==> src/rtl/imem_loader.sv <==
// imem_loader: assembles a length-prefixed, XOR-checksummed byte stream into instruction memory, then releases the core.
module imem_loader #(
  parameter int ADDR_WIDTH = 8
) (
  input  logic                  clock,
  input  logic                  reset,
  input  logic                  rx_valid,
  input  logic [7:0]            rx_data,
  output logic                  rx_ready,
  output logic                  imem_we,
  output logic [ADDR_WIDTH-1:0] imem_addr,
  output logic [31:0]           imem_wdata,
  output logic                  cpu_run,
  output logic                  done,
  output logic                  error
);
  typedef enum logic [2:0] {S_CNT_HI, S_CNT_LO, S_DATA, S_CSUM, S_RUN, S_ERR} state_t;
  localparam logic [16:0] CAP = 17'(1) << ADDR_WIDTH;
  state_t state, state_n;
  logic [15:0] count, n_full;
  logic [1:0] byte_idx;
  logic [ADDR_WIDTH:0] word_idx;
  logic [7:0] csum;
  logic [23:0] shreg;
  logic acc, last_byte, last_word, word_done;
  always_comb begin
    rx_ready = state == S_CNT_HI || state == S_CNT_LO || state == S_DATA || state == S_CSUM;
    acc = rx_valid && rx_ready;
    n_full = {count[15:8], rx_data};
    last_byte = byte_idx == 2'd3;
    last_word = 16'(word_idx) + 16'd1 == count;
    word_done = acc && state == S_DATA && last_byte;
    state_n = state;
    if (acc)
      case (state)
        S_CNT_HI: state_n = S_CNT_LO;
        S_CNT_LO: state_n = 17'(n_full) > CAP ? S_ERR : n_full == 16'd0 ? S_CSUM : S_DATA;
        S_DATA:   state_n = last_byte && last_word ? S_CSUM : S_DATA;
        S_CSUM:   state_n = rx_data == csum ? S_RUN : S_ERR;
        default:  state_n = state;
      endcase
  end
  always_ff @(posedge clock) begin
    if (reset) begin
      state <= S_CNT_HI;
      count <= '0;
      byte_idx <= '0;
      word_idx <= '0;
      csum <= '0;
      shreg <= '0;
      imem_we <= 1'b0;
      imem_addr <= '0;
      imem_wdata <= '0;
      cpu_run <= 1'b0;
      done <= 1'b0;
      error <= 1'b0;
    end else begin
      state <= state_n;
      imem_we <= word_done;
      cpu_run <= state_n == S_RUN;
      done <= state_n == S_RUN;
      error <= state_n == S_ERR;
      if (acc && state == S_CNT_HI) count[15:8] <= rx_data;
      if (acc && state == S_CNT_LO) count[7:0] <= rx_data;
      if (acc && state == S_DATA) begin
        shreg <= {shreg[15:0], rx_data};
        csum <= csum ^ rx_data;
        byte_idx <= byte_idx + 2'd1;
      end
      // word index is one bit wider than the address so a full-capacity load never wraps
      if (word_done) begin
        imem_addr <= word_idx[ADDR_WIDTH-1:0];
        imem_wdata <= {shreg, rx_data};
        word_idx <= word_idx + 1'b1;
      end
    end
  end
endmodule

==> config.mk <==
export PLATFORM = ihp-sg13g2
export DESIGN_NAME = imem_loader
export DESIGN_NICKNAME = d
export VERILOG_FILES = /design/src/rtl/imem_loader.sv
export SDC_FILE = /design/constraint.sdc
export NUM_CORES = 1
export LEC_CHECK = 0
export BUFFER_PORTS_ARGS = -buffer_cell sg13g2_buf_2
export CORE_AREA = 24 24 157 160
export DETAILED_ROUTE_END_ITERATION = 8
export DIE_AREA = 0 0 181 184
export PLACE_DENSITY = 0.84
export SYNTH_ARGS = -nofsm -noshare
export SYNTH_HDL_FRONTEND = slang
export SYNTH_SLANG_ARGS = --single-unit
==> constraint.sdc <==
create_clock -name clock -period 1.3 [get_ports clock]
set_clock_uncertainty 0.15 [all_clocks]
set_input_delay 0.195 -clock clock [delete_from_list [all_inputs] [get_ports clock]]
set_output_delay 0.195 -clock clock [all_outputs]
set_load 0.02 [all_outputs]
==> ihp-sg13g2_excerpts/config.mk <==
# Excerpt of ihp-sg13g2/config.mk
# A value set with ?= is a default, which the design's own settings replace.
export DONT_USE_CELLS += \
sg13g2_lgcp_1 \
sg13g2_sighold \
sg13g2_slgcp_1 \
sg13g2_dfrbp_2
export CORE_MARGIN ?= 17.5
export PLACE_DENSITY ?= 0.65
export MIN_ROUTING_LAYER    ?= Metal2
export MAX_ROUTING_LAYER    ?= Metal5
==> ihp-sg13g2_excerpts/tech.lef <==
# Excerpt of ihp-sg13g2/lef/sg13g2_tech.lef
LAYER Metal1
  TYPE ROUTING ;
  DIRECTION HORIZONTAL ;
  PITCH 0.42 ;
  WIDTH 0.16 ;
END Metal1
LAYER Metal2
  TYPE ROUTING ;
  DIRECTION VERTICAL ;
  PITCH 0.48 ;
  WIDTH 0.20 ;
END Metal2
LAYER Metal3
  TYPE ROUTING ;
  DIRECTION HORIZONTAL ;
  PITCH 0.42 ;
  WIDTH 0.20 ;
END Metal3
LAYER Metal4
  TYPE ROUTING ;
  DIRECTION VERTICAL ;
  PITCH 0.48 ;
  WIDTH 0.20 ;
END Metal4
LAYER Metal5
  TYPE ROUTING ;
  DIRECTION HORIZONTAL ;
  PITCH 0.42 ;
  WIDTH 0.20 ;
END Metal5
# Excerpt of ihp-sg13g2/lef/sg13g2_stdcell.lef
SITE CoreSite
  CLASS CORE ;
  SIZE 0.48 BY 3.78 ;
END CoreSite
==> ihp-sg13g2_excerpts/setRC.tcl <==
# Excerpt of ihp-sg13g2/setRC.tcl
# kohm/um and pF/um, for estimates until the routed wires are extracted.
set_layer_rc -layer Metal2 -resistance 2.53519E-03 -capacitance 1.69121E-04
set_layer_rc -layer Metal3 -resistance 1.54329E-03 -capacitance 1.82832E-04
set_layer_rc -layer Metal4 -resistance 6.31424E-04 -capacitance 1.66454E-04
set_layer_rc -layer Metal5 -resistance 6.84051E-04 -capacitance 8.57431E-05
set_wire_rc -signal -resistance 2.07259E-03 -capacitance 1.73072E-04
set_wire_rc -clock -resistance 2.48603E-03 -capacitance 1.44812E-04
==> ihp-sg13g2_excerpts/cells.lib <==
/* An excerpt, not the whole library; the values are those that the flow read. It holds, for a
   selection of cell families, the type with the most instances after synthesis of run 1. It also
   covers part of the worst setup path after synthesis of run 1. Some of that path's arcs have their
   delay table, in full. The other tables are samples, cut to their first index points. Other cells,
   attributes and tables are omitted. */
/* ihp-sg13g2/lib/sg13g2_stdcell_typ_1p20V_25C.lib */
library (sg13g2_stdcell_typ_1p20V_25C) {
  delay_model : table_lookup;
  capacitive_load_unit (1,pf);
  leakage_power_unit : "1pW";
  time_unit : "1ns";
  voltage_unit : "1V";
  input_threshold_pct_fall : 50;
  input_threshold_pct_rise : 50;
  nom_temperature : 25;
  nom_voltage : 1.2;
  output_threshold_pct_fall : 50;
  output_threshold_pct_rise : 50;
  slew_lower_threshold_pct_fall : 20;
  slew_lower_threshold_pct_rise : 20;
  slew_upper_threshold_pct_fall : 80;
  slew_upper_threshold_pct_rise : 80;
  operating_conditions (sg13g2_stdcell_typ_1p20V_25C) {
    process : 1;
    temperature : 25;
    voltage : 1.2;
  }
  lu_table_template (TIMING_DELAY_7x7ds1) {
    variable_1 : input_net_transition;
    variable_2 : total_output_net_capacitance;
  }
  power_lut_template (passive_POWER_7x1ds1) {
    variable_1 : input_transition_time;
  }
  cell (sg13g2_a21oi_1) {
    area : 9.072;
    cell_leakage_power : 114.477;
    pin (Y) {
      direction : "output";
      function : "!((A1*A2)+B1)";
    }
    pin (A1) {
      direction : "input";
      capacitance : 0.00301392;
    }
    pin (A2) {
      direction : "input";
      capacitance : 0.00304949;
    }
    pin (B1) {
      direction : "input";
      capacitance : 0.00287829;
    }
  }
  cell (sg13g2_buf_1) {
    area : 7.2576;
    cell_leakage_power : 110.317;
    pin (X) {
      direction : "output";
      function : "A";
    }
    pin (A) {
      direction : "input";
      capacitance : 0.00226339;
    }
  }
  cell (sg13g2_dfrbpq_1) {
    area : 48.9888;
    cell_leakage_power : 510.516;
    pin (Q) {
      direction : "output";
      function : "IQ";
      timing () {
        related_pin : "CLK";
        timing_sense : non_unate;
        timing_type : rising_edge;
        cell_rise (TIMING_DELAY_7x7ds1) {
          index_1 ("0.0186, 0.0966, 0.174, 0.3294, 0.6408, 1.263, 2.5074");
          index_2 ("0.001, 0.0234, 0.039, 0.0648, 0.108, 0.18, 0.3");
          values ( \
            "0.156312, 0.221556, 0.264872, 0.336742, 0.456284, 0.655461, 0.98727", \
            "0.193883, 0.259702, 0.303134, 0.374646, 0.494267, 0.693571, 1.02603", \
            "0.219552, 0.28525, 0.328671, 0.400172, 0.519756, 0.718981, 1.05283", \
            "0.258003, 0.323679, 0.367198, 0.438686, 0.558207, 0.75734, 1.0894", \
            "0.313349, 0.378983, 0.422406, 0.494019, 0.613563, 0.812697, 1.14462", \
            "0.389671, 0.455303, 0.498808, 0.570266, 0.689911, 0.889149, 1.22102", \
            "0.492522, 0.55849, 0.601935, 0.673454, 0.793027, 0.992345, 1.32417" \
          );
        }
      }
    }
    pin (CLK) {
      direction : "input";
      capacitance : 0.00276968;
      internal_power () {
        rise_power (passive_POWER_7x1ds1) {
          index_1 ("0.0186, 0.0966");
          values ( \
            "0.0110468, 0.0106605" \
          );
        }
      }
    }
    pin (D) {
      direction : "input";
      capacitance : 0.00141962;
    }
    pin (RESET_B) {
      direction : "input";
      capacitance : 0.00508666;
    }
    ff (IQ,IQN) {
      clear : "RESET_B'";
      clocked_on : "CLK";
      next_state : "D";
    }
  }
  cell (sg13g2_nand2_1) {
    area : 7.2576;
    cell_leakage_power : 81.2456;
    pin (Y) {
      direction : "output";
      function : "!(A*B)";
    }
    pin (A) {
      direction : "input";
      capacitance : 0.00288593;
    }
    pin (B) {
      direction : "input";
      capacitance : 0.00297812;
    }
  }
  cell (sg13g2_nand4_1) {
    area : 10.8864;
    pin (Y) {
      direction : "output";
      function : "!(A*B*C*D)";
      timing () {
        related_pin : "D";
        timing_sense : negative_unate;
        timing_type : combinational;
        cell_fall (TIMING_DELAY_7x7ds1) {
          index_1 ("0.0186, 0.0966, 0.174, 0.3294, 0.6408, 1.263, 2.5074");
          index_2 ("0.001, 0.0234, 0.039, 0.0648, 0.108, 0.18, 0.3");
          values ( \
            "0.0829563, 0.26089, 0.383439, 0.585524, 0.924268, 1.4886, 2.429", \
            "0.108794, 0.289985, 0.412895, 0.615797, 0.954387, 1.51909, 2.45905", \
            "0.1265, 0.313436, 0.436884, 0.639755, 0.978807, 1.54337, 2.48389", \
            "0.15249, 0.354015, 0.480567, 0.684932, 1.02435, 1.58912, 2.53059", \
            "0.187634, 0.422377, 0.557601, 0.77073, 1.11463, 1.68012, 2.62139", \
            "0.228723, 0.531543, 0.685669, 0.918641, 1.28188, 1.86062, 2.80524", \
            "0.284925, 0.693449, 0.885356, 1.15815, 1.56272, 2.18255, 3.1595" \
          );
        }
      }
    }
    pin (A) {
      direction : "input";
      capacitance : 0.00287103;
    }
    pin (B) {
      direction : "input";
      capacitance : 0.00301034;
    }
    pin (C) {
      direction : "input";
      capacitance : 0.00302907;
    }
    pin (D) {
      direction : "input";
      capacitance : 0.00299934;
    }
  }
  cell (sg13g2_nor2_1) {
    area : 7.2576;
    cell_leakage_power : 82.9235;
    pin (Y) {
      direction : "output";
      function : "!(A+B)";
    }
    pin (A) {
      direction : "input";
      capacitance : 0.00304068;
    }
    pin (B) {
      direction : "input";
      capacitance : 0.00291906;
    }
  }
}
Yosys cells after proc, flatten, opt, wreduce, memory -nomap -nowiden
Cells that the tools add are included.
- add/sub/neg operators: 3
- order comparisons: 1
- eq/ne operators: 8
- muxes and demuxes: 6
- bitwise gates (word level): 1
- reductions and logical operators: 11
- operators by type and width (kind ; count):
    10-bit by 16-bit equality test with 1-bit output ; 1
    16-bit by 9-bit greater-than comparator with 1-bit output (second input constant) ; 1
    16-bit zero test ; 1
    3-bit case mux with 4 select lines ; 1
    9-bit by 1-bit adder with 10-bit output (second input constant) ; 1
    9-bit by 1-bit adder with 9-bit output (second input constant) ; 1
    8-bit equality test ; 1
    8-bit bitwise XOR ; 1
    3-bit by 2-bit equality test with 1-bit output (second input constant) ; 2
    3-bit equality test (second input constant) ; 2
    1-bit logical AND ; 6
    3-bit two-way mux ; 2
    3-bit by 1-bit equality test with 1-bit output (second input constant) ; 1
    3-bit zero test ; 1
    1-bit logical OR ; 3
    1-bit two-way mux ; 3
    2-bit by 1-bit adder with 2-bit output (second input constant) ; 1
    2-bit equality test (second input constant) ; 1
- flip-flop bits (word level): 105
- bits of input ports: 11
- output and inout bits: 45
- logic and storage cells: 42

Longest topological paths before layout
Gate-level depths: netlist of run 1.
- depth after elaboration: 7
- mapped depth: 8
- depth with buffers taken out: 5

Worst setup path after synthesis of run 1
Ideal clock, no wire load.
- path type: reg-to-reg
- start: register state[1]
- end: register state[0]
- setup time: 0.128 ns
- arrival time: 0.991 ns
- required time: 1.022 ns
- slack: 0.031 ns
- cell stages (with the launch flop): 9
- buffers on the path: 3
- period minus slack after synthesis: 1.269 ns
- path through: dfrbpq_1 > buf_8 > nand3b_1 > buf_4 > or3_1 > buf_4 > nor4_2 > nand4_1 > o21ai_1
- word-level cells in the longest chain between the ends: 6
- elaborated cells on any way between the ends: 10
- classes of those cells: 3 x eq/ne; 2 x mux; 5 x reduce/logical
- RTL lines (what ; RTL line ; text):
    start: declaration ; 19 ; state_t state, state_n;
    start signal: assignment ; 58 ; state <= state_n;
    3-bit by 1-bit equality test with 1-bit output / 3-bit zero test (equally long branches) ; 27, 35 ;
    1-bit logical OR (3 in series) ; 27 ; rx_ready = state == S_CNT_HI || state == S_CNT_LO || state == S_DATA || state == S_CSUM;
    1-bit logical AND ; 28 ; acc = rx_valid && rx_ready;
    3-bit two-way mux * ; 34 ; if (acc)
Mark *: on every way between the ends. The rest lies on a longest branch, timed or not.
A chain may end at the register's enable or synchronous reset.

Worst setup path after layout of run 1
- start: register state[2]
- end: register word_idx[3]
- word-level cells in the longest chain between the ends: 7
- elaborated cells on any way between the ends: 10
- classes of those cells: 3 x eq/ne; 7 x reduce/logical
- RTL lines (what ; RTL line ; text):
    3-bit by 1-bit equality test with 1-bit output / 3-bit zero test (equally long branches) ; 27 ;
    1-bit logical OR (3 in series) ; 27 ;
    1-bit logical AND ; 28 ;
    1-bit logical AND * (2 in series) ; 32 ; word_done = acc && state == S_DATA && last_byte;
    end signal: assignment ; 74 ; word_idx <= word_idx + 1'b1;
    end: declaration ; 22 ; logic [ADDR_WIDTH:0] word_idx;
Marked as above.

Use of the excerpt's cells after synthesis of run 1
- cells by type (cell ; count ; area of all instances (um^2)):
    nand2_1 ; 156 ; 1132.2
    dfrbpq_1 ; 105 ; 5143.8
    a21oi_1 ; 83 ; 753.0
    nor2_1 ; 25 ; 181.4
    buf_1 ; 24 ; 174.2
    nand4_1 ; 12 ; 130.6
    other types (24) ; 118 ; 1467.8
    all cells ; 523 ; 8983.1

Cell delays on the worst setup path before layout of run 1
Ideal clock, no wire load.
- path type: reg-to-reg
- clock arrival at the launching flip-flop: 0.0000 ns
- arc by arc (cell ; pins ; edge in and out ; slew at the input (ns) ; fanout ; output load (pF) ; arc delay (ns)):
    dfrbpq_1 ; CLK->Q ; rise->rise ; 0.0000 ; 1 ; 0.0087 ; 0.1698
    buf_8 ; A->X ; rise->rise ; 0.0467 ; 6 ; 0.0241 ; 0.0786
    nand3b_1 ; C->Y ; rise->fall ; 0.0268 ; 1 ; 0.0036 ; 0.0784
    buf_4 ; A->X ; fall->fall ; 0.0576 ; 5 ; 0.0158 ; 0.0915
    or3_1 ; B->X ; fall->fall ; 0.0284 ; 1 ; 0.0036 ; 0.1402
    buf_4 ; A->X ; fall->fall ; 0.0361 ; 8 ; 0.0232 ; 0.0863
    nor4_2 ; A->Y ; fall->rise ; 0.0330 ; 1 ; 0.0031 ; 0.1286
    nand4_1 ; D->Y ; rise->fall ; 0.0935 ; 1 ; 0.0033 ; 0.1262
    o21ai_1 ; A1->Y ; fall->rise ; 0.0778 ; 1 ; 0.0014 ; 0.0914
- arrival time: 0.9908 ns
- required time: 1.0223 ns
- slack: 0.0314 ns

==> qor.csv, run 1 <==
stage,metric,value,unit
route,first drt pass iteration count,4,
floorplan,die height,184,µm
route,WL/cell,23.5,µm
finish,layout net count,761,
grt,first-pass GRT wire length,27100,µm
sta,Hold Fails Final Rpt,0,
sta,pins over their fanout limit,1,
route,via count,4175,
setup_path,worst reg2reg startpoint,state[2],
setup_path,"setup slack, reg-to-reg",-0.02,ns
sta,period utilisation layout,101,%
finish,final design utilization,65.1,%
place,post-place instance area,10500,µm²
route,Post-Route WL,17800,µm
synthesis,Mapped Cells,523,
sta,max-slew violation count,0,
setup_path,crit path launch type,flop,
synthesis,syn avg cell area,17.2,µm²
floorplan,Tapcell Cnt,0,
sta,Peak Freq,759,MHz
clocking,CTS buffer count,17,
grt,largest net degree at the start of global routing,17,
sta,endpoints failing setup,2,
run,Max-Cap Viols,0,
sta,post-route setup TNS,-0.0212,ns
worst_hold_path,Worst Hold Path EP,count[14],
floorplan,Die Span X,181,µm
grt,Total GRT Usage,7.01,%
floorplan,io pins,56,
outcome,status,"complete, but fails checks",
grt,total gr overflow,0,
setup_path,Critical Path AT,1.39,ns
power,VDD IR max,5.72,mV
sta,final worst slack,-0.0168,ns
worst_hold_path,Min-Delay Path Class,primary input to flop,
place,IO Port Bufs,55,
setup_path,reg2reg path depth,6,
floorplan,row count,35,
place,Post-Place Cells,715,
clocking,"Clk pin slew, worst setup/hold paths",0.04,ns
setup_path,critical path type,flop to flop,
finish,layout cell share with drive strength beyond 1,18.8,%
synthesis,"Seq/Total Area, Yosys",57.3,%
place,GP Congestion,0.514,
sta,Worst Tran Pin Value,0.230,ns
place,HPWL reported at the end of detailed placement,13600,µm
outcome,failing checks,"fanout limit, setup timing",
grt,vias in the first global route,4179,
power,Power Dens Cells,571,nW/µm²
finish,synth-to-layout area growth,27.4,%
route,DR vias/cell,5.53,
finish,Final Instance Count excl. Fillers,755,
synthesis,Synth Flop Type,dfrbpq_1,
sta,Rel. slew slack,90.8,%
route,Metal4 wire length,752,µm
synthesis,Synth Warn #,1,
sta,RSZ-0062 raised after global routing,true,
finish,antenna cells,0,
route,DRT iter0 DRCs,268,
clocking,clock latency on the worst-skew pair,0.34,ns
setup_path,r2r endpoint,word_idx[3],
floorplan,die area,33300,µm²
floorplan,Initial Util,51.1,%
clocking,Sink Count,105,
synthesis,area of the mapped netlist,8980,µm²
clocking,H-tree lvl count,4,
route,Metal3 Routed Length,7130,µm
sta,crit path time final,1.32,ns
floorplan,core area,17600,µm²
grt,initial antenna violation count,0,
power,Lkg Pwr,0.453,µW
setup_path,worst path required time,1.37,ns
worst_hold_path,cell count of the worst hold path,4,
clocking,CTS tree,built,
worst_hold_path,Worst Hold Launch,rx_data[6],
finish,final instance area,11400,µm²
setup_path,Crit. End Element,flop,
route,wl on Metal2,9890,µm
synthesis,Cell variety after synth,30,
power,Final Total Pwr,6530,µW
route,DRC,0,
route,post-route ant nets,0,
clocking,worst-case clock buffer depth,2,
clocking,root buf cell,buf_4,
synthesis,number of synthesized register bits,105,
setup_path,worst-path maximum fanout,8,
==> synthesized netlist by cell type, types with 4 or more instances <==
library cell / n / area, µm²
nor2_1: 25 / 181
nand4_1: 12 / 131
dfrbpq_1: 105 / 5140
buf_2: 9 / 81.6
xor2_1: 18 / 261
nand2_1: 156 / 1130
buf_1: 24 / 174
a21oi_1: 83 / 753
inv_1: 5 / 27.2
nor3_1: 4 / 36.3
o21ai_1: 7 / 63.5
mux2_1: 4 / 72.6
buf_8: 6 / 142
nand3_1: 10 / 90.7
xnor2_1: 15 / 218
nand2b_1: 12 / 109
or4_1: 4 / 58.1
==> layout by cell type, fill, tap and decap left out, types with 2 or more instances in the layout <==
master,Yosys,layout
nand2_1,156,137
tiehi,1,105
dfrbpq_1,105,103
a21oi_1,83,74
buf_2,9,63
buf_1,24,56
buf_8,6,31
nor2_1,25,25
nand2_2,0,19
xor2_1,18,18
xnor2_1,15,15
inv_1,5,12
nand4_1,12,12
nand2b_1,12,11
nand3_1,10,10
a21oi_2,0,9
o21ai_1,7,7
buf_4,3,7
nor3_2,2,4
or4_1,4,4
mux2_1,4,4
dlygate4sd3_1,0,4
nor2b_1,3,3
a21o_1,3,3
nand2b_2,1,2
or3_1,2,2
or2_1,2,2
nor3_1,4,2
and4_1,3,2
buf_16,0,2
dfrbpq_2,0,2
==> state kept, by name, summed over array words and instances, names as in the netlist, 2 cells and up <==
signal,flops
byte_idx,2
count,16
csum,8
imem_addr,8
imem_wdata,32
shreg,24
state,3
word_idx,9
==> final cells by class <==
| class | count | area [µm²] |
|---|---|---|
| multi-input cells | 370 | 3500 |
| inverters | 5 | 27.2 |
| clock inverters | 7 | 38.1 |
| clock buffers | 17 | 392 |
| fillers | 860 | 6150 |
| tie cells | 105 | 762 |
| flip-flops and latches | 105 | 5150 |
| repair buffers | 146 | 1570 |
==> what timing repair did <==
action / in CTS / in global routing
setup buffers: 5 / 8
hold buffers: 3 / 2
pin swaps: 3 / 18
endpoints found under the hold margin: 6 / 3
gates resized for setup: 2 / 64
setup endpoints to repair: 20 / 82
==> metal layers <==
| metal | part of all wire [%] | GRT usage (%) | vias up |
|---|---|---|---|
| Metal5 | 0 | 0 | - |
| Metal4 | 4.2 | 0.163 | 0 |
| Metal3 | 40 | 10.1 | 132 |
| Metal2 | 56 | 18.9 | 1886 |
| Metal1 | - | - | 2157 |
==> stage by stage <==
stage,hold WS (ns),worst slack [ns]
floorplan,0.123,0.0315
global placement,0.133,-0.0329
detailed placement,0.137,-0.108
CTS,0.00573,0.00163
global route,0.00248,-0.125
finish,0.0116,-0.0168
==> report_power, final <==
part	switching (µW)	total (µW)	internal, µW
Sequential	28.6	4460	4440
Clock	764	1710	946
Combinational	216	360	144
==> cell families (layout without fill, tap and decap cells) <==
logic type             after synthesis  in the layout  share of synthesized area [%]
flip-flops                         105            105                           57.3
AO/OA/AOI/OAI                       93             93                           9.51
other                                1            105                         0.0808
AND/OR/NAND/NOR                    240            240                           21.8
buffers and inverters               47            175                           5.21
multiplexers                         4              4                          0.808
XOR/XNOR                            33             33                           5.33
==> critical path, cell delays in order, from the launching register on <==
cell,delay (ns)
dfrbpq_2,0.19
nand3b_1,0.17
nor3_2,0.19
buf_8,0.15
nand4_1,0.16
xor2_1,0.13
nor2_1,0.06
==> how the worst max path moves through the flow <==
stage | start | to | slack [ns] | cells after the start
global placement | rx_valid | imem_wdata[22] | -0.03 | 8
global route | state[2] | word_idx[3] | -0.13 | 6
CTS | state[1] | imem_wdata[4] | 0.002 | 6
finish | state[2] | word_idx[3] | -0.02 | 6
detailed placement | rx_data[6] | done | -0.11 | 6
floorplan | state[1] | state[0] | 0.03 | 8
Power figures use the tool's default switching activity.
==> run 2, diff against run 1 <==
CORE_AREA = 18 18 151 154   (was 24 24 157 160)
DIE_AREA = 0 0 169 172   (was 0 0 181 184)
==> run 2 against run 1 <==
Compared with the run above: the run ends with fanout limit unresolved; combinational power decreased by 3%; flip-flop and latch count unchanged; critical path depth increased by 1; die area decreased by 13%; via count decreased by 2.4%; non-clock buffer count increased by 6; total power about the same; largest cell class unchanged; largest power group unchanged.
==> qor.csv, run 2 (synthesis gave the netlist of run 1 again) <==
stage,metric,value,unit,change
clocking,worst-case clock buffer depth,2,,unchanged
finish,Largest regs,"imem_wdata: 32 flops, shreg: 24 flops, count: 16 flops",,
sta,Min Hold Slack,0.0311,ns,+0.0195 ns
finish,most frequent cells in the layout,"nand2_1, tiehi, dfrbpq_1",,
setup_path,crit-path leading delay family,simple AND/OR/NAND/NOR gates,,
sta,Rel. slew slack,91.2,%,+0.34 points
floorplan,core area,17500,µm²,-0.36%
power,combinational fraction of design power,5.4,%,about the same
grt,vias in the first global route,4200,,+0.50%
power,share of power burned in registers,68.3,%,about the same
power,Power Dens Cells,571,nW/µm²,about the same
clocking,Sink Count,105,,unchanged
clocking,root buf cell,buf_4,,
floorplan,Die Span X,169,µm,-6.6%
place,post-place instance area,10600,µm²,+0.73%
setup_path,crit path launch type,flop,,
clocking,CTS tree,built,,
power,Int Power,5520,µW,-0.14%
floorplan,die area,29100,µm²,-13%
finish,max FFs per register,32,,unchanged
setup_path,"Critical Path, Cell by Cell",nand3b_1 -> nor3_2 -> buf_8 -> buf_16 -> buf_2 -> nand2_2 -> a21oi_1,,
sta,endpoints failing setup,0,,-2
place,GP Congestion,0.509,,-0.93%
grt,largest net degree at the start of global routing,17,,unchanged
sta,RSZ-0062 raised after global routing,true,,
floorplan,Initial Util,51.3,%,+0.19 points
power,Lkg Pwr,0.442,µW,-2.4%
clocking,CTS buffer count,17,,unchanged
clocking,clock latency on the worst-skew pair,0.34,ns,about the same
setup_path,CP bufs+invs,3,,+2
setup_path,worst path required time,1.36,ns,about the same
setup_path,worst-path maximum fanout,8,,unchanged
sta,crit path time final,1.26,ns,-0.0604 ns
sta,period utilisation layout,96.6,%,-4.6 points
grt,Total GRT Usage,8.03,%,+1.0 points
outcome,status,"complete, but fails checks",,
floorplan,row count,35,,unchanged
route,WL/cell,22.1,µm,-6.1%
route,via count,4074,,-2.4%
sta,max-slew violation count,0,,unchanged
route,first drt pass iteration count,4,,unchanged
floorplan,io pins,56,,unchanged
finish,layout net count,767,,+0.79%
finish,final instance area,11400,µm²,-0.13%
route,Post-Route WL,16800,µm,-5.3%
route,post-route ant nets,0,,unchanged
place,HPWL reported at the end of detailed placement,13100,µm,-3.7%
finish,antenna cells,0,,unchanged
grt,total gr overflow,0,,unchanged
grt,initial antenna violation count,0,,unchanged
power,VDD IR max,14.5,mV,+150%
route,DRT iter0 DRCs,267,,-0.37%
sta,pins over their fanout limit,1,,unchanged
finish,synth-to-layout area growth,27.2,%,
power,switching part of the total power,15.5,%,+0.082 points
outcome,failing checks,fanout limit,,
place,Place WS,-0.111,ns,-0.00300 ns
finish,layout cell share with drive strength beyond 1,18.5,%,-0.28 points
sta,Worst Tran Pin Value,0.222,ns,-0.00851 ns
power,Final Total Pwr,6530,µW,about the same
clocking,H-tree lvl count,4,,unchanged
setup_path,Critical Path AT,1.32,ns,-0.07 ns
setup_path,critical path type,flop to flop,,
sta,Hold Fails Final Rpt,0,,unchanged
finish,Largest Register,imem_wdata,,
route,DRC,0,,unchanged
floorplan,Tapcell Cnt,0,,unchanged
finish,"most common cell after layout, fill and taps aside",nand2_1,,
sta,final worst slack,0.0436,ns,+0.0604 ns
sta,Peak Freq,796,MHz,+4.8%
worst_hold_path,Min-Delay Path Class,primary input to flop,,
power,Clk pwr share,26.4,%,+0.2 points
run,Max-Cap Viols,0,,unchanged
grt,first-pass GRT wire length,26700,µm,-1.8%
place,IO Port Bufs,55,,unchanged
clocking,"Clk pin slew, worst setup/hold paths",0.04,ns,about the same
setup_path,slowest CP cell,nor3_2,,
power,Net Sw Power,1010,µW,+0.49%
route,DR vias/cell,5.35,,-3.2%
setup_path,Crit. End Element,flop,,
floorplan,die height,172,µm,-6.5%
setup_path,delay of the slowest critical-path stage,0.19,ns,about the same
-- run 2: cell count changes in the layout (fill, tap and decap cells not counted), sizes merged --
cell         previous run  this run
buf                   159       163
dlygate4sd3             4         6
-- run 2: power groups by stage --
| stage | sequential [µW] | combinational, µW | clock (µW) |
|---|---|---|---|
| floorplan | 4500 | 217 | 0 |
| global placement | 4510 | 295 | 0 |
| detailed placement | 4510 | 308 | 0 |
| CTS | 4460 | 321 | 1760 |
| global route | 4460 | 384 | 1870 |
| finish | 4460 | 350 | 1720 |
-- run 2: layer usage --
| layer | vias up | track usage [%] | routed length (µm) |
|---|---|---|---|
| Metal1 | 2160 | - | - |
| Metal2 | 1818 | 22.8 | 9740 |
| Metal3 | 96 | 10.9 | 6590 |
| Metal4 | 0 | 0 | 499 |
| Metal5 | - | 0 | 0 |
-- run 2: timing repair --
action | in CTS | in global routing
setup buffers | 0 | 11
hold buffers | 5 | 1
gates resized for setup | 3 | 48
endpoints found under the hold margin | 9 | 1
endpoints found under the setup margin | 33 | 65
pin swaps | 1 | 15
-- run 2: metrics by stage --
stage | cells | utilization, % | setup TNS, ns
after floorplan | 627 | - | 0
final | 761 | 65.2 | 0
after detailed placement | 720 | 60.2 | -2.95
after global placement | 720 | 60.2 | -0.620
after global routing | 761 | 65.2 | -0.112
after CTS | 749 | 63.2 | 0
-- run 2: worst min-delay path, cell delays in order --
cell and delay [ns]:
buf_2 0.06, buf_1 0.10, nand3_1 0.06, a21oi_1 0.06
-- run 2: cell type report --
cell class	instances	area [µm²]
inverter	5	27.2
clock buffer	17	392
fill	875	6100
sequential	105	5150
tie	105	762
timing repair buffer	152	1570
multi-input combinational	370	3490
clock inverter	7	38.1
-- run 2: path summary, 6_finish.rpt --
path / start / end / slack [ns] / depth (start not counted)
worst min-delay path: rx_valid / state[2] / 0.03 / 4
worst min register to register: imem_wdata[17] / imem_wdata[17] / 0.15 / 2
worst max register to register: state[2] / imem_wdata[29] / 0.04 / 7
worst max-delay path: state[2] / imem_wdata[29] / 0.04 / 7
==> run 3, diff against run 2 <==
ABC_AREA = 1   (was not set)
CORE_AREA = 18 18 147 150   (was 18 18 151 154)
DIE_AREA = 0 0 165 168   (was 0 0 169 172)
==> run 3 against run 2 <==
Compared with the run above: the run ends with fanout limit, setup timing unresolved; total power grew 5.3%; clock-buffer cell count up 7; combinational power grew 49%; critical path type unchanged; largest cell class unchanged; largest power group unchanged.
==> qor.csv, run 3 <==
stage,metric,value,unit,change
outcome,status,"complete, but fails checks",,
outcome,failing checks,"fanout limit, setup timing",,
finish,max FFs per register,32,,unchanged
clocking,"Clk pin slew, worst setup/hold paths",0.04,ns,about the same
finish,layout cell share with drive strength beyond 1,20.0,%,+1.5 points
grt,first-pass GRT wire length,25800,µm,-3.1%
route,post-route ant nets,0,,unchanged
setup_path,crit path launch type,flop,,
synthesis,area of the mapped netlist,8400,µm²,-6.5%
synthesis,Mapped Cells,500,,-4.4%
power,Power Dens Cells,581,nW/µm²,+1.7%
grt,initial antenna violation count,0,,unchanged
sta,final worst slack,-0.247,ns,-0.291 ns
synthesis,Synth top cells by count,"dfrbpq_1, o21ai_1, inv_1",,
synthesis,"area leader, netlist",dfrbpq_1,,
sta,Rel. slew slack,90.1,%,-1.0 points
route,Metal4 wire length,919,µm,+84%
synthesis,"Seq/Total Area, Yosys",61.3,%,+4.0 points
setup_path,worst-path maximum fanout,4,,-4
floorplan,die height,168,µm,-2.3%
power,Lkg Pwr,0.388,µW,-12%
route,Post-Route WL,18000,µm,+7.2%
sta,endpoints failing setup,66,,+66
floorplan,core area,16500,µm²,-5.7%
route,via count,4297,,+5.5%
synthesis,"top cells by area, synth","dfrbpq_1, o21ai_1, nand2_1",,
setup_path,r2r endpoint,state[0],,
place,HPWL reported at the end of detailed placement,12300,µm,-5.5%
finish,antenna cells,0,,unchanged
synthesis,syn avg cell area,16.8,µm²,-2.2%
floorplan,die area,27700,µm²,-4.6%
sta,pins over their fanout limit,1,,unchanged
floorplan,Die Span X,165,µm,-2.4%
worst_hold_path,cell count of the worst hold path,4,,unchanged
place,GP Congestion,0.520,,+2.1%
sta,RSZ-0062 raised after global routing,true,,
setup_path,Critical Path AT,1.62,ns,+0.30 ns
clocking,Sink Count,105,,unchanged
clocking,CTS tree,built,,
grt,largest net degree at the start of global routing,17,,unchanged
setup_path,worst path required time,1.37,ns,about the same
synthesis,most frequent cell after synthesis,dfrbpq_1,,
finish,final instance area,11800,µm²,+3.5%
finish,Final Instance Count excl. Fillers,790,,+3.8%
setup_path,critical path type,flop to flop,,
synthesis,Synth Warn #,1,,unchanged
sta,Hold Fails Final Rpt,0,,unchanged
route,first drt pass iteration count,4,,unchanged
route,DRC,0,,unchanged
finish,layout net count,789,,+2.9%
run,Max-Cap Viols,0,,unchanged
finish,"most common cell after layout, fill and taps aside",tiehi,,
route,DR vias/cell,5.44,,+1.6%
setup_path,"setup slack, reg-to-reg",-0.25,ns,-0.29 ns
synthesis,number of synthesized register bits,105,,unchanged
clocking,clock latency on the worst-skew pair,0.34,ns,about the same
setup_path,worst reg2reg startpoint,word_idx[0],,
floorplan,io pins,56,,unchanged
synthesis,Cell variety after synth,23,,-23%
sta,period utilisation layout,119,%,+22 points
clocking,root buf cell,buf_4,,
synthesis,Synth Flop Type,dfrbpq_1,,
finish,most frequent cells in the layout,"tiehi, dfrbpq_1, o21ai_1",,
setup_path,reg2reg path depth,13,,+6
route,Metal3 Routed Length,6830,µm,+3.7%
sta,crit path time final,1.55,ns,+0.291 ns
setup_path,Crit. End Element,flop,,
finish,synth-to-layout area growth,40.9,%,
floorplan,Tapcell Cnt,0,,unchanged
clocking,H-tree lvl count,4,,unchanged
clocking,worst-case clock buffer depth,2,,unchanged
synthesis,Yosys top cell area share,61.3,%,+4.0 points
route,DRT iter0 DRCs,256,,-4.1%
grt,vias in the first global route,4035,,-3.9%
worst_hold_path,Worst Hold Launch,rx_data[7],,
route,wl on Metal2,10300,µm,+5.6%
grt,Total GRT Usage,8.11,%,+0.079 points
power,VDD IR max,4.34,mV,-70%
sta,max-slew violation count,0,,unchanged
grt,total gr overflow,0,,unchanged
clocking,CTS buffer count,17,,unchanged
floorplan,row count,34,,-2.9%
sta,Peak Freq,646,MHz,-19%
place,Post-Place Cells,730,,+1.4%
finish,Largest Register,imem_wdata,,
worst_hold_path,Min-Delay Path Class,primary input to flop,,
finish,Largest regs,"imem_wdata: 32 flops, shreg: 24 flops, count: 16 flops",,
floorplan,Initial Util,50.8,%,-0.46 points
place,post-place instance area,10300,µm²,-2.4%
sta,Worst Tran Pin Value,0.248,ns,+0.0260 ns
route,WL/cell,22.8,µm,+3.2%
worst_hold_path,Worst Hold Path EP,imem_wdata[7],,
place,IO Port Bufs,55,,unchanged
==> run 3: worst max-delay path by stage <==
| stage | to | depth (start not counted) | slack, ns | start |
|---|---|---|---|---|
| 6_report | state[0] | 13 | -0.25 | word_idx[0] |
| 5_1_grt | state[0] | 13 | -0.41 | word_idx[0] |
| 4_1_cts | state[0] | 13 | -0.17 | word_idx[2] |
| 3_5_place_dp | state[0] | 12 | -0.20 | word_idx[3] |
| 3_3_place_gp | error | 12 | -0.08 | word_idx[3] |
| 2_1_floorplan | error | 10 | -0.12 | word_idx[0] |
==> run 3: routing by layer <==
layer,GRT usage [%],vias to the layer above,part of all wire [%]
Metal1,-,2172,-
Metal2,21.4,1955,57
Metal3,11.6,170,38
Metal4,0.417,0,5.1
Metal5,0,-,0
==> run 3: cell families (layout without fill, tap and decap cells) <==
kind of cell    Yosys count  count (layout)  synth area share, %
compound gates          156             156                 16.9
xor+xnor                 18              18                 3.11
buf+inv                 101             287                 7.20
flops                   105             105                 61.3
other cells               1             105               0.0864
simple gates            119             119                 11.5
==> run 3: worst max-delay path, stage by stage, from the launching register on <==
cell and delay, ns:
dfrbpq_2 0.20, buf_1 0.11, inv_1 0.09, a21oi_1 0.11, o21ai_1 0.08, nor2_1 0.08, nand2_1 0.07, nor3_1 0.11
nand3_1 0.10, nor2_1 0.09, nand2_2 0.07, nand2_2 0.04, nand2_2 0.06, nor2_2 0.05
==> run 3: stage by stage <==
stage | setup slack (ns) | hold slack, ns | utilization (%) | total power (µW) | setup TNS (ns)
floorplan | -0.116 | 0.0986 | - | 4820 | -0.305
global placement | -0.0833 | 0.128 | 62.3 | 4950 | -1.91
detailed placement | -0.199 | 0.132 | 62.3 | 4980 | -3.28
CTS | -0.165 | 0.000231 | 66.1 | 6790 | -0.432
global route | -0.405 | 0.0171 | 71.6 | 7090 | -9.55
finish | -0.247 | 0.0183 | 71.6 | 6880 | -3.26
==> run 3: what timing repair did <==
item                                    CTS  global route
setup buffers                             0            22
gates cloned                              0             0
pin swaps                                 0            17
hold buffers                              7             1
endpoints found under the setup margin   71            78
endpoints found under the hold margin    12             1
resized for setup                         9            93
==> run 3: final cells by class <==
cell class / count / area, µm²
clock inverter: 7 / 38.1
inverter: 76 / 439
fill: 698 / 4700
timing repair buffer: 180 / 2230
multi-input combinational: 293 / 2770
tie: 105 / 762
sequential: 105 / 5150
clock buffer: 24 / 443
==> run 3: power by group <==
| part | internal [µW] | switching, µW | total [µW] |
|---|---|---|---|
| clock network | 1010 | 811 | 1820 |
| logic | 214 | 307 | 521 |
| registers | 4500 | 33.8 | 4540 |
